**config.mk**
```make
export PLATFORM = asap7
export DESIGN_NAME = div_batch_mem_ctrl
export DESIGN_NICKNAME = d
export VERILOG_FILES = /design/src/rtl/div_batch_mem_ctrl.sv
export SDC_FILE = /design/constraint.sdc
export NUM_CORES = 1
export LEC_CHECK = 0
export BUFFER_PORTS_ARGS = -buffer_cell BUFx2_ASAP7_75t_R
export CORE_MARGIN = 1
export CORE_UTILIZATION = 52
export CORNER = TC
export DETAILED_ROUTE_END_ITERATION = 10
export PLACE_DENSITY = 0.83
export SETUP_SLACK_MARGIN = 5.0
export SLEW_MARGIN = 20
export SYNTH_ARGS = -nofsm -noshare
export SYNTH_HDL_FRONTEND = slang
export SYNTH_SLANG_ARGS = --single-unit
```
**constraint.sdc**
```tcl
# times in ps, capacitances in fF
create_clock -name clk -period 300 [get_ports clk]
set_input_delay 75 -clock clk [delete_from_list [all_inputs] [get_ports clk]]
set_output_delay 75 -clock clk [all_outputs]
set_load 0.5 [all_outputs]
```
**src/rtl/div_batch_mem_ctrl.sv**
```systemverilog
// div_batch_mem_ctrl: sequences CDF pair reads, divider lanes and quotient write-back
module div_batch_mem_ctrl #(
   parameter int ADDR_W      = 16,
   parameter int NUM_DIV     = 8,
   parameter int RD_BASE     = 64,
   parameter int WT_BASE     = 128,
   parameter int NUM_ENTRIES = 64,
   parameter int RD_LAT      = 2,
   parameter int TIMEOUT     = 1023
) (
   input  logic               clk,
   input  logic               reset,
   input  logic               start,
   input  logic               abort,
   input  logic [NUM_DIV-1:0] lane_mask,
   input  logic [NUM_DIV-1:0] div_done,
   output logic [ADDR_W-1:0]  sc_mem_rd_addr1,
   output logic [ADDR_W-1:0]  sc_mem_rd_addr2,
   output logic               sc_mem_rd_en,
   output logic               sc_mem_rd_data_rdy,
   output logic               div_en,
   output logic [ADDR_W-1:0]  sc_mem_wt_addr,
   output logic               sc_mem_wt_en,
   output logic               wt_sel,
   output logic               busy,
   output logic               done,
   output logic               err
);
   localparam int K_W = (NUM_ENTRIES / 2 > 1) ? $clog2(NUM_ENTRIES / 2) : 1;
   localparam int L_W = (RD_LAT > 1) ? $clog2(RD_LAT) : 1;
   localparam int T_W = (TIMEOUT > 0) ? $clog2(TIMEOUT + 1) : 1;
   localparam logic [K_W-1:0]    K_LAST = K_W'(NUM_ENTRIES / 2 - 1);
   localparam logic [L_W-1:0]    L_LAST = L_W'(RD_LAT - 1);
   localparam logic [T_W-1:0]    T_MAX  = T_W'(TIMEOUT);
   localparam logic [ADDR_W-1:0] RD_B   = ADDR_W'(RD_BASE);
   localparam logic [ADDR_W-1:0] WT_B   = ADDR_W'(WT_BASE);

   typedef enum logic [3:0] {
      IDLE, ISSUE_RD, RD_WAIT, RD_RDY, DIV_START, DIV_WAIT, WR0, WR1, COMPLETE
   } state_t;

   state_t             state_q, state_nxt;
   logic [K_W-1:0]     k_q, k_n;
   logic [L_W-1:0]     lat_q;
   logic [T_W-1:0]     tmo_q;
   logic [NUM_DIV-1:0] mask_q;
   logic               all_done;

   assign all_done = &(div_done | ~mask_q);
   assign k_n      = (state_q == IDLE) ? '0 : k_q + 1'b1;

   // state register
   always_ff @(posedge clk) begin
      if (reset) state_q <= IDLE;
      else state_q <= state_nxt;
   end

   // next state: start only matters in IDLE, abort overrides everything elsewhere
   always_comb begin
      state_nxt = state_q;
      if (state_q == IDLE) state_nxt = start ? ISSUE_RD : IDLE;
      else if (abort) state_nxt = IDLE;
      else begin
         case (state_q)
            ISSUE_RD:  state_nxt = RD_WAIT;
            RD_WAIT:   state_nxt = (lat_q == L_LAST) ? RD_RDY : RD_WAIT;
            RD_RDY:    state_nxt = DIV_START;
            DIV_START: state_nxt = DIV_WAIT;
            DIV_WAIT:  state_nxt = all_done ? WR0 : (tmo_q == T_MAX) ? COMPLETE : DIV_WAIT;
            WR0:       state_nxt = WR1;
            WR1:       state_nxt = (k_q == K_LAST) ? COMPLETE : ISSUE_RD;
            default:   state_nxt = IDLE;
         endcase
      end
   end

   // Moore strobes decoded from the state register
   always_comb begin
      sc_mem_rd_en       = state_q == ISSUE_RD;
      sc_mem_rd_data_rdy = state_q == RD_RDY;
      div_en             = state_q == DIV_START;
      sc_mem_wt_en       = state_q == WR0 || state_q == WR1;
      wt_sel             = state_q == WR1;
      busy               = state_q != IDLE;
      done               = state_q == COMPLETE;
   end

   // batch index, wait counters, latched mask, sticky error and address registers
   always_ff @(posedge clk) begin
      if (reset) begin
         k_q             <= '0;
         lat_q           <= '0;
         tmo_q           <= '0;
         mask_q          <= '0;
         err             <= 1'b0;
         sc_mem_rd_addr1 <= '0;
         sc_mem_rd_addr2 <= '0;
         sc_mem_wt_addr  <= '0;
      end else begin
         lat_q <= (state_q == RD_WAIT) ? lat_q + 1'b1 : '0;
         tmo_q <= (state_q == DIV_WAIT) ? tmo_q + 1'b1 : '0;
         if (state_q == IDLE && start) begin
            mask_q <= lane_mask;
            err    <= 1'b0;
         end
         if (state_q == DIV_WAIT && state_nxt == COMPLETE) err <= 1'b1;
         if (state_nxt == ISSUE_RD) begin
            k_q             <= k_n;
            sc_mem_rd_addr1 <= RD_B + ADDR_W'({k_n, 1'b0});
            sc_mem_rd_addr2 <= RD_B + ADDR_W'({k_n, 1'b1});
         end
         if (state_nxt == WR0 || state_nxt == WR1)
            sc_mem_wt_addr <= WT_B + ADDR_W'({k_q, state_nxt == WR1});
      end
   end
endmodule

```
# == Word level (Yosys, flattened, before mapping) ==
# Index checks and enable logic that the tools add are counted.
# classes
eq_ne,14
mux,11
magnitude_cmp,0
bitwise_logic,4
add_sub_neg,6
div_mod_pow,0
n_shift,0
n_mul,0
n_reduce_logical,10
# ops
operator,n
4-bit one-hot mux with 7 select lines,1
4-bit by 3-bit == test with 1-bit output (second input constant),6
4-bit 2-to-1 mux,5
7-bit by 6-bit adder with 8-bit output (first input constant),2
10-bit by 1-bit adder with 10-bit output (second input constant),1
10-bit == test (second input constant),1
8-bit by 6-bit adder with 9-bit output (first input constant),1
4-bit by 1-bit == test with 1-bit output (second input constant),2
4-bit by 2-bit == test with 1-bit output (second input constant),2
4-bit == test (second input constant),2
8-bit NOT,1
8-bit OR,1
8-bit AND reduction,1
5-bit by 1-bit adder with 5-bit output (second input constant),1
5-bit == test (second input constant),1
5-bit 2-to-1 mux,1
4-bit zero test,1
1-bit 2-to-1 mux,4
4-bit nonzero test,1
2-bit OR reduction,2
1-bit logical AND,2
1-bit logical OR,2
1-bit NOT,2
2-bit nonzero test,1
1-bit adder (second input constant),1
# totals
in_bits,20
word_cells,54
mem_bits_ro,0
n_memories,0
reg_bits,77
latchBits,0
mem_bits_rw,0
output_inout_bits,56

# == Longest topological paths before layout ==
# Gate-level depths: netlist of run 1.
# depth
ltp_word,10
ltp_mapped,9
ltp_nobuf,6

# == Worst setup path after synthesis of run 1 ==
# Ideal clock, no wire load.
# synth_timing
path_type,reg2reg
from,"register, netlist name sc_mem_rd_addr2[5]"
to,register k_q[0]
path_stages_with_launch,8
slack_ps,14.0
t_arrival_ps,264.7
setup_ps,21.3
period_less_slack_ps,286.0
cell_sequence,DFFHQNx1 OR5x1 NOR2x1 OR5x1 OA211x2 BUFx3 OR4x1 OAI21x1
# synth_rtl
item,line,rtl
"end signal, assigned",108,k_q <= k_n;
"end, declared",43,"logic [K_W-1:0] k_q, k_n;"

# == Worst setup path after layout of run 1 ==
# layout_timing
from,register state_q[2]
to,register sc_mem_wt_addr[2]
# layout_between
elab_chain_len,6
elab_cells_between_ends,15
cone_classes,add/sub: 1; eq/ne: 9; mux: 3; reduce/logical: 2
# layout_lines
item,line,rtl
"start, declared",42,"state_t state_q, state_nxt;"
"start signal, assigned",55,else state_q <= state_nxt;
4-bit by 3-bit == test with 1-bit output (tied with other cells),64,case (state_q)
4-bit one-hot mux with 7 select lines,64,
4-bit 2-to-1 mux,62,else if (abort) state_nxt = IDLE;
4-bit 2-to-1 mux *,61,if (state_q == IDLE) state_nxt = start ? ISSUE_RD : IDLE;
4-bit by 3-bit == test with 1-bit output (on tied branches),"112, 113",
8-bit by 6-bit adder with 9-bit output / 1-bit logical OR (equally long branches),"113, 112",
"end signal, assigned",113,"sc_mem_wt_addr <= WT_B + ADDR_W'({k_q, state_nxt == WR1});"
"end, declared",22,"output logic [ADDR_W-1:0] sc_mem_wt_addr,"
# Every way passes the cells marked *; elsewhere a longest branch is shown, timed or not.
# A chain may end at the register's enable or synchronous reset.

==> out/metrics.yaml, run 1 <==
slew_viol_final: 0
worstSetupStartpointType: "register"
finalClockSkew_ps: 3.651
p_leak_nw: 32.64
status: "completed"
irDropWorstVdd_mv: 1.918
cp_max_fo: 11
vias_per_cell: 6.124
power.total_uw: 294.4
cts_tree: "built"
rsz0062_at_grt: "yes"
clkTransAtPathRegs_ps: 32
numCtsBuffers: 5
grt_pass1_vias: 2162
final_core_util: 0.6251
synth_top_area_share: 0.3515
drive_above_1_share: 0.4253
regArea_um2: 10.80
crit_type: "reg -> reg"
hold_buffers: 0
n_antenna_cell: 0
place_area_um2: 34.95
netlist_top_cells_area: "DFFHQNx1 (35%), BUFx2 (9.5%), NAND2x1 (7.7%), OA211x2 (5.7%), AND3x1 (5.4%)"
min_path_type: "in -> reg"
fin_cells: 364
drt_iter0_drc: 11
fin_area_um2: 35.98
worstPathArrival_ps: 333
syn_area_um2: 30.69
relSlewSlack: 0.7833
portBuffers: 47
wl_per_cell_um: 1.541
fp.coreArea_um2: 57.56
gp_congestion: 0.5045
syn_avg_cell_area_um2: 0.1228
h-tree-depth: 2
fillers: 317
grt_max_degree: 18
insertion_delay_ps: 51
ios: 76
cap_viol_max_count: 0
fp.dieH_um: 9.682
rrSetupSlack_ps: 7
drc: 0
vias: 2229
gr-total-overflow: 0
hold_ws_ps: 39.87
die-area_um2: 93.74
totalWireLength_um: 561
dieWidth_um: 9.682
grt_usage: 0.07635
ant_nets: 0
grt_pass1_wl_um: 918
dp_hpwl_um: 438.8
initial_core_util: 0.5332
fin_crit_sh: 0.9767
synth-seq-cells: 37
dp_cells: 353
syn2layout_area_growth_pct: 17.24
critPathCaptureType: "register"
setup_viol: 0
cp.required_ps: 340
synth_top_area_cell: "DFFHQNx1"
numClockSinks: 37
ys_warn_count: 1
cts-root-buf: "BUFx2"
worst_pin_slew_ps: 69.36
clock.fmax_mhz: 3413
hold_viol_final: 0
yosysSeqAreaShare: 0.3515
clock_path_buffers: 2
num-nets-final: 328
firstDrtPassIters: 3
rows: 28
synthDistinctLibCells: 36
synth_cells: 250
powerDensity_mw_per_mm2: 8182
multi_input_area_um2: 15.19
fin_crit_ps: 293.0
-- where the power goes --
group | leakage (nW) | total (mW) | switching (mW) | internal, mW
logic | 23.8 | 0.0642 | 0.0308 | 0.0334
registers | 8.27 | 0.159 | 0.00570 | 0.154
clock network | 0.546 | 0.0709 | 0.0446 | 0.0264
-- layout by cell type, fill, tap and decap left out --
cell,count
XOR2x2,2
AND4x2,2
AOI21x1,1
NAND2x2,1
OR4x2,1
OA211x2,15
NAND3x1,1
AO221x2,1
OA31x2,1
OR2x4,1
AND3x1,19
OA21x2,9
NOR2x1,9
AND4x1,5
NOR3x1,1
OAI21x1,4
DFFHQNx1,36
BUFx4f,1
AO32x1,2
OR5x1,2
BUFx2,53
OR3x1,6
OA22x2,4
OR2x2,4
TIELOx1,28
AOI211x1,2
DFFHQNx2,1
BUFx3,22
AND2x2,8
OAI22x1,4
NAND2x1,27
AO21x1,2
INVx1,20
NOR3x2,1
INVx2,1
NOR2x2,1
BUFx6f,2
OR4x1,8
-- sequential cells by signal, summed over array words and instances, names as in the netlist --
register / cells
tmo_q: 10
sc_mem_rd_addr2: 2
err: 1
mask_q: 8
sc_mem_wt_addr: 7
state_q: 4
k_q: 4
lat_q: 1
-- cell usage after synthesis (all sizes together) --
master,n
BUF,47
DFFHQN,37
NAND2,28
INV,21
AND3,19
OA211,15
NOR2,10
OA21,9
OR4,9
AND2,8
AND4,7
OR3,6
OR2,5
OA22,4
OAI21,4
OAI22,4
AO21,2
AO32,2
AOI211,2
NOR3,2
OR5,2
XOR2,2
AO221,1
AOI21,1
NAND3,1
OA31,1
TIELO,1
-- worst max-delay path, cell delays in order (launching register included) --
cell and delay, ps:
DFFHQNx2 75, INVx2 16, AND4x1 55, OAI21x1 28, AO221x2 59, NAND2x1 17, OA211x2 28
-- per-stage QoR --
| step | setup WS [ps] | setup TNS (ps) |
|---|---|---|
| 3_3_place_gp | -1.016 | -1.016 |
| 2_1_floorplan | 13.97 | 0 |
| 4_1_cts | 5.266 | 0 |
| 6_report | 6.982 | 0 |
| 5_1_grt | -1.269 | -4.555 |
| 3_5_place_dp | -1.860 | -5.205 |
-- area by class of cell --
class / count / area share
Tie cell: 28 / 0.03404
Multi-Input combinational cell: 144 / 0.4222
Sequential cell: 37 / 0.3002
Timing Repair Buffer: 71 / 0.1568
Tap cell: 56 / 0.04538
Inverter: 21 / 0.02593
Clock buffer: 7 / 0.01540
-- per-layer routing --
metal | GRT usage | wire length (um)
M2 | 0.1652 | 204
M5 | 0.02818 | 32
M3 | 0.1428 | 248
M4 | 0.03829 | 77
M6 | 0 | 0
M7 | 0 | 0
-- final timing paths --
kind / startpoint / end / cells past startpoint
worst min-delay path: abort / state_q[2]$_SDFF_PP0_ / 2
worst max-delay path: state_q[2]$_SDFF_PP0_ / sc_mem_wt_addr[2]$_SDFFE_PP0P_ / 6
worst max register to register: state_q[2]$_SDFF_PP0_ / sc_mem_wt_addr[2]$_SDFFE_PP0P_ / 6
worst min register to register: tmo_q[7]$_SDFF_PP0_ / tmo_q[7]$_SDFF_PP0_ / 2
-- cell families (layout without fill, tap and decap cells) --
group	Yosys count	in the layout	share of synthesized area
buf+inv	68	99	0.1539
compound gates	45	45	0.1810
simple gates	97	97	0.3017
flops	37	37	0.3515
xor+xnor	2	2	0.01045
other cells	1	28	0.001425
-- timing repair --
| action | CTS | global route |
|---|---|---|
| gates cloned | 0 | 0 |
| setup buffers | 1 | 3 |
| setup endpoints to repair | 3 | 16 |
| pin swaps | 1 | 5 |
| hold endpoints to repair | 0 | 0 |
| gates resized for setup | 2 | 2 |
Power figures use the tool's default switching activity.
==> run 2: changes to the inputs <==
==> constraint.sdc (replaced) <==
# times in ps, capacitances in fF
create_clock -name clk -period 308 [get_ports clk]
set_input_delay 77 -clock clk [delete_from_list [all_inputs] [get_ports clk]]
set_output_delay 77 -clock clk [all_outputs]
set_load 0.5 [all_outputs]
==> out/metrics.yaml, run 2 (same netlist as run 1, synthesis figures left out) <==
portBuffers: 47  # unchanged
setup_viol: 0  # unchanged
firstDrtPassIters: 2  # was 3
layout_commonest_cell: "BUFx2"  # unchanged
min_from: "abort"  # unchanged
multi_input_area_um2: 15.13  # was 15.19 um^2
top_regs: "tmo_q (10), mask_q (8), sc_mem_wt_addr (7)"  # unchanged
clock.fmax_mhz: 3416  # was 3413 MHz
h-tree-depth: 2  # unchanged
clock_path_buffers: 2  # unchanged
ant_nets: 0  # unchanged
num-nets-final: 320  # was 328
largest_reg_flops: 10  # unchanged
cp_slowest_cell: "DFFHQNx1"  # was DFFHQNx2
vias: 2210  # was 2229
worstPathArrival_ps: 333  # about the same
worst_pin_slew_ps: 71.78  # was 69.36 ps
crit_type: "reg -> reg"  # unchanged
grt_pass1_vias: 2166  # was 2162
gp_congestion: 0.5239  # was 0.5045
vias_per_cell: 6.208  # was 6.124
cts_tree: "built"  # unchanged
max_stage_delay_ps: 76  # was 75 ps
cts-root-buf: "BUFx2"  # unchanged
gr-total-overflow: 0  # unchanged
mostFrequentLayoutCells: "BUFx2 (53), DFFHQNx1 (36), TIELOx1 (28), NAND2x1 (27), INVx1 (20)"  # was BUFx2 (53), DFFHQNx1 (36), TIELOx1 (28), NAND2x1 (27), BUFx3 (22)
min_path_type: "in -> reg"  # unchanged
slew_viol_final: 0  # unchanged
fin_crit_ps: 292.7  # was 293.0 ps
power.total_uw: 286.7  # was 294.4 uW
totalWireLength_um: 579  # was 561 um
hold_viol_final: 0  # unchanged
largest-register: "tmo_q"  # unchanged
drive_above_1_share: 0.4067  # was 0.4253
cp_common_cell: "OR5x1"
drc: 0  # unchanged
cap_viol_max_count: 0  # unchanged
grt_usage: 0.07603  # was 0.07635
dieWidth_um: 9.682  # unchanged
insertion_delay_ps: 52  # was 51 ps
critPathCaptureType: "register"  # unchanged
die-area_um2: 93.74  # unchanged
status: "completed"  # unchanged
p_leak_nw: 31.03  # was 32.64 nW
fp.coreArea_um2: 57.56  # unchanged
fin_crit_sh: 0.9504  # was 0.9767
powerDensity_mw_per_mm2: 8138  # was 8182 mW/mm^2
relSlewSlack: 0.7757  # was 0.7833
syn2layout_area_growth_pct: 14.77  # was 17.24%
path_cells: "OR5x1, NOR2x1, OR5x1, OA211x2, NOR3x2, OA21x2"  # was INVx2, AND4x1, OAI21x1, AO221x2, NAND2x1, OA211x2
dp_hpwl_um: 459.8  # was 438.8 um
wl_per_cell_um: 1.626  # was 1.541 um
worstSetupStartpointType: "register"  # unchanged
clkTransAtPathRegs_ps: 32  # about the same
worstSetupStartpoint: "k_q[0]$_SDFFE_PP0P_"  # was state_q[2]$_SDFF_PP0_
numCtsBuffers: 5  # unchanged
grt_max_degree: 18  # unchanged
fp.dieH_um: 9.682  # unchanged
initial_core_util: 0.5332  # unchanged
cp.required_ps: 348  # was 340 ps
drt_iter0_drc: 34  # was 11
rsz0062_at_grt: "no"  # was yes
finalClockSkew_ps: 5.261  # was 3.651 ps
irDropWorstVdd_mv: 1.853  # was 1.918 mV
numClockSinks: 37  # unchanged
ios: 76  # unchanged
hold_buffers: 0  # unchanged
n_antenna_cell: 0  # unchanged
tns_ps: 0  # unchanged
grt_pass1_wl_um: 920  # was 918 um
regArea_um2: 10.80  # unchanged
r2r_start: "k_q[0]$_SDFFE_PP0P_"  # was state_q[2]$_SDFF_PP0_
fillers: 344  # was 317
rows: 28  # unchanged
cp_max_fo: 8  # was 11
run 2: changes by cell type in the layout (fill, tap and decap cells not counted), sizes merged:
cell  previous run  this run
BUF             78        70
run 2: final cells by class:
| cell class | count | area share |
|---|---|---|
| Tie cell | 28 | 0.03477 |
| Sequential cell | 37 | 0.3067 |
| Clock buffer | 7 | 0.01573 |
| Multi-Input combinational cell | 144 | 0.4296 |
| Tap cell | 56 | 0.04636 |
| Inverter | 21 | 0.02649 |
| Timing Repair Buffer | 63 | 0.1403 |
run 2: stage by stage:
stage               hold WS [ps]  instance area [um^2]  cells  setup WS (ps)    util
floorplan                  62.91                 31.87    277          21.97       -
global placement           64.51                 34.45    348          3.034  0.5985
detailed placement         65.48                 34.45    348          2.757  0.5985
CTS                        44.97                 35.02    355          6.819  0.6084
global route               44.24                 35.23    356          7.057  0.6120
finish                     46.25                 35.23    356          15.26  0.6120
run 2: path summary, 6_finish.rpt:
kind	cells past startpoint	end	slack, ps
worst min register to register	2	tmo_q[7]$_SDFF_PP0_	65
worst min-delay path	2	state_q[2]$_SDFF_PP0_	46
worst max register to register	6	sc_mem_rd_addr2[5]$_SDFFE_PP0P_	15
worst max-delay path	6	sc_mem_rd_addr2[5]$_SDFFE_PP0P_	15
run 2: per-layer routing:
layer | wire [um] | up-vias | GRT usage
M5 | 31 | 0 | 0.02536
M4 | 86 | 32 | 0.03964
M6 | 0 | 0 | 0
M3 | 247 | 151 | 0.1379
M7 | 0 | - | 0
M2 | 213 | 1134 | 0.1704
M1 | - | 893 | -
run 2: critical path: cells and delay by family (launching register included):
kind             cells  cell delay, ps
flip-flops           1              76
AND/OR/NAND/NOR      4             120
AO/OA/AOI/OAI        2              84
run 2: power breakdown:
part	switching, mW	internal [mW]
Clock	0.0439	0.0257
Combinational	0.0296	0.0318
Sequential	0.00597	0.150
run 2: repair_timing:
item | in CTS | in global routing
setup buffers | 0 | 1
setup endpoints to repair | 1 | 1
endpoints found under the hold margin | 0 | 0
gates resized for setup | 1 | 1
==> run 3: changes to the inputs <==
--- a/config.mk
+++ b/config.mk
@@ -5,12 +5,13 @@
 export SDC_FILE = /design/constraint.sdc
 export NUM_CORES = 1
 export LEC_CHECK = 0
+export ABC_AREA = 1
 export BUFFER_PORTS_ARGS = -buffer_cell BUFx2_ASAP7_75t_R
 export CORE_MARGIN = 1
-export CORE_UTILIZATION = 52
+export CORE_UTILIZATION = 53
 export CORNER = TC
 export DETAILED_ROUTE_END_ITERATION = 10
-export PLACE_DENSITY = 0.83
+export PLACE_DENSITY = 0.84
 export SETUP_SLACK_MARGIN = 5.0
 export SLEW_MARGIN = 20
 export SYNTH_ARGS = -nofsm -noshare
==> out/metrics.yaml, run 3 <==
max_stage_delay_ps: 71  # was 76 ps
cp_max_fo: 8  # unchanged
cts-root-buf: "BUFx2"  # unchanged
totalWireLength_um: 579  # unchanged
netlist_top_cells_area: "DFFHQNx1 (34%), NOR2x1 (10%), BUFx2 (8.6%), NAND2x1 (7.6%), AND3x1 (4.9%)"  # was DFFHQNx1 (35%), BUFx2 (9.5%), NAND2x1 (7.7%), OA211x2 (5.7%), AND3x1 (5.4%)
rsz0062_at_grt: "yes"  # was no
worstPathArrival_ps: 337  # was 333 ps
fin_cells: 388  # was 356
numCtsBuffers: 5  # unchanged
hold_ws_ps: 53.39  # was 46.25 ps
setup_ws_ps: 7.504  # was 15.26 ps
critPathCaptureType: "register"  # unchanged
gp_congestion: 0.5544  # was 0.5239
yosysSeqAreaShare: 0.3362  # was 0.3515
postSynth.asyncResetShare: 0  # unchanged
numClockSinks: 37  # unchanged
fillers: 351  # was 344
powerDensity_mw_per_mm2: 6940  # was 8138 mW/mm^2
crit_type: "reg -> reg"  # unchanged
synth_top_area_share: 0.3362  # was 0.3515
cp_slowest_cell: "DFFHQNx1"  # unchanged
cap_viol_max_count: 0  # unchanged
min_path_type: "in -> reg"  # unchanged
tns_ps: 0  # unchanged
p_sw_uw: 68.34  # was 79.47 uW
largest_reg_flops: 10  # unchanged
grt_pass1_vias: 2178  # was 2166
busiest_layer: "M2"  # unchanged
dp_cells: 375  # was 348
path_delay_family: "simple AND/OR/NAND/NOR gates"  # unchanged
num-nets-final: 353  # was 320
fin_crit_sh: 0.9756  # was 0.9504
p_leak_nw: 34.97  # was 31.03 nW
vias_per_cell: 5.879  # was 6.208
ant_nets: 0  # unchanged
clock_path_buffers: 2  # unchanged
syn2layout_area_growth_pct: 17.81  # was 14.77%
cp_common_cell: "BUFx6f"  # was OR5x1
gr-total-overflow: 0  # unchanged
finalClockSkew_ps: 4.348  # was 5.261 ps
layout_commonest_cell: "BUFx2"  # unchanged
path_buf_inv: 4  # was 0
use_m3: 0.1388  # was 0.1379
drc: 0  # unchanged
power_frac_comb: 0.150  # was 0.215
hold_viol_final: 0  # unchanged
relSlewSlack: 0.7610  # was 0.7757
path_cells: "AND2x4, BUFx6f, AND2x2, AO21x1, NOR2x1, NAND2x2, INVx4, NOR2x2, BUFx6f, BUFx6f, AOI211x1"  # was OR5x1, NOR2x1, OR5x1, OA211x2, NOR3x2, OA21x2
internal-power_uw: 194.0  # was 207.1 uW
setup_viol: 0  # unchanged
synth-seq-cells: 37  # unchanged
worstSetupStartpointType: "register"  # unchanged
synth_common_cells: "BUFx2 (38), NOR2x1 (38), DFFHQNx1 (37), INVx1 (32), NAND2x1 (28)"  # was BUFx2 (40), DFFHQNx1 (37), NAND2x1 (27), INVx1 (20), AND3x1 (19)
portBuffers: 47  # unchanged
synth_top_area_cell: "DFFHQNx1"  # unchanged
worst_pin_slew_ps: 76.47  # was 71.78 ps
slew_viol_final: 0  # unchanged
dieWidth_um: 9.781  # was 9.682 um
syn_area_um2: 32.09  # was 30.69 um^2
initial_core_util: 0.5497  # was 0.5332
rows: 28  # unchanged
h-tree-depth: 2  # unchanged
insertion_delay_ps: 51  # was 52 ps
status: "completed"  # unchanged
cts_tree: "built"  # unchanged
clkPwrFrac: 0.279  # was 0.243
wl_per_cell_um: 1.492  # was 1.626 um
syn_avg_cell_area_um2: 0.1171  # was 0.1228 um^2
fp.dieH_um: 9.781  # was 9.682 um
synthFlopType: "DFFHQNx1"  # unchanged
top_regs: "tmo_q (10), mask_q (8), sc_mem_wt_addr (7)"  # unchanged
switching_share: 0.2605  # was 0.2772
preCtsSetupSlack_ps: 5.359  # was 2.757 ps
drive_above_1_share: 0.3343  # was 0.4067
regArea_um2: 10.80  # unchanged
fin_crit_ps: 300.5  # was 292.7 ps
n_antenna_cell: 0  # unchanged
grt_pass1_wl_um: 936  # was 920 um
drt_iter0_drc: 25  # was 34
synth_cells: 274  # was 250
vias: 2281  # was 2210
cp.required_ps: 344  # was 348 ps
irDropWorstVdd_mv: 2.065  # was 1.853 mV
multi_input_area_um2: 16.48  # was 15.13 um^2
ios: 76  # unchanged
use_m2: 0.1591  # was 0.1704
synthDistinctLibCells: 28  # was 36
dp_hpwl_um: 460.1  # was 459.8 um
ys_warn_count: 1  # unchanged
largest-register: "tmo_q"  # unchanged
grt_usage: 0.07431  # was 0.07603
die-area_um2: 95.67  # was 93.74 um^2
clock.fmax_mhz: 3328  # was 3416 MHz
fp.coreArea_um2: 58.38  # was 57.56 um^2
firstDrtPassIters: 4  # was 2
globalRoutem4Util: 0.03142  # was 0.03964
p_seq_frac: 0.571  # was 0.543
clkTransAtPathRegs_ps: 32  # about the same
hold_buffers: 0  # unchanged
grt_max_degree: 18  # unchanged
mostFrequentLayoutCells: "BUFx2 (52), NOR2x1 (38), DFFHQNx1 (36), INVx1 (31)"  # was BUFx2 (53), DFFHQNx1 (36), TIELOx1 (28), NAND2x1 (27), INVx1 (20)
==> run 3: changes by cell type after synthesis, moves of 5 or more <==
cell     change
NOR2x1      +28
INVx1       +12
AOI21x1      +9
OAI21x1      +8
OR4x1        -8
OA211x2      -7
NAND3x1      +5
OA21x2       -5
OR3x1        -5
==> run 3: cell type report <==
cell class,count,area share
timing repair buffer,65,0.1400
tap,56,0.04319
multi-input combinational,159,0.4358
sequential,37,0.2858
tie,28,0.03239
inverter,37,0.04782
clock buffer,6,0.01504
==> run 3: through the flow <==
stage          area [um^2]  total power, mW  utilization
5_1_grt              37.81           0.2697       0.6476
3_5_place_dp         36.17           0.1930       0.6196
6_report             37.81           0.2624       0.6476
3_3_place_gp         36.17           0.1927       0.6196
4_1_cts              36.83           0.2604       0.6309
2_1_floorplan        33.27           0.1894            -
==> run 3: path summary, 6_finish.rpt <==
check | from | endpoint | slack [ps] | depth (start not counted)
max reg2reg | state_q[2]$_SDFF_PP0_ | sc_mem_wt_addr[4]$_SDFFE_PP0P_ | 8 | 11
min | lane_mask[7] | mask_q[7]$_SDFFE_PP0P_ | 53 | 2
min reg2reg | k_q[3]$_SDFFE_PP0P_ | sc_mem_wt_addr[4]$_SDFFE_PP0P_ | 58 | 1
max | state_q[2]$_SDFF_PP0_ | sc_mem_wt_addr[4]$_SDFFE_PP0P_ | 8 | 11
==> run 3: what timing repair did <==
| action | 4_1_cts | 5_1_grt |
|---|---|---|
| gates resized for setup | 3 | 3 |
| endpoints found under the setup margin | 1 | 12 |
| setup buffers | 0 | 7 |
| pin swaps | 1 | 4 |
==> run 3: kinds of logic after synthesis <==
| family | count (synthesis) | synth area share |
|---|---|---|
| compound gates | 46 | 0.1699 |
| xor+xnor | 1 | 0.004998 |
| buf+inv | 77 | 0.1545 |
| flops | 37 | 0.3362 |
| other cells | 1 | 0.001363 |
| simple gates | 112 | 0.3330 |
==> run 3: per-layer routing <==
layer	part of all wire	routed length (um)
M2	0.39	227
M3	0.46	266
M4	0.081	47
M5	0.064	37
M6	0	0
M7	0	0
==> run 3: power groups by stage <==
stage               logic, mW  clock network [mW]  registers, mW
global route           0.0419              0.0778          0.150
global placement       0.0369                   0          0.156
finish                 0.0395              0.0732          0.150
floorplan              0.0342                   0          0.155
CTS                    0.0375              0.0733          0.150
detailed placement     0.0372                   0          0.156
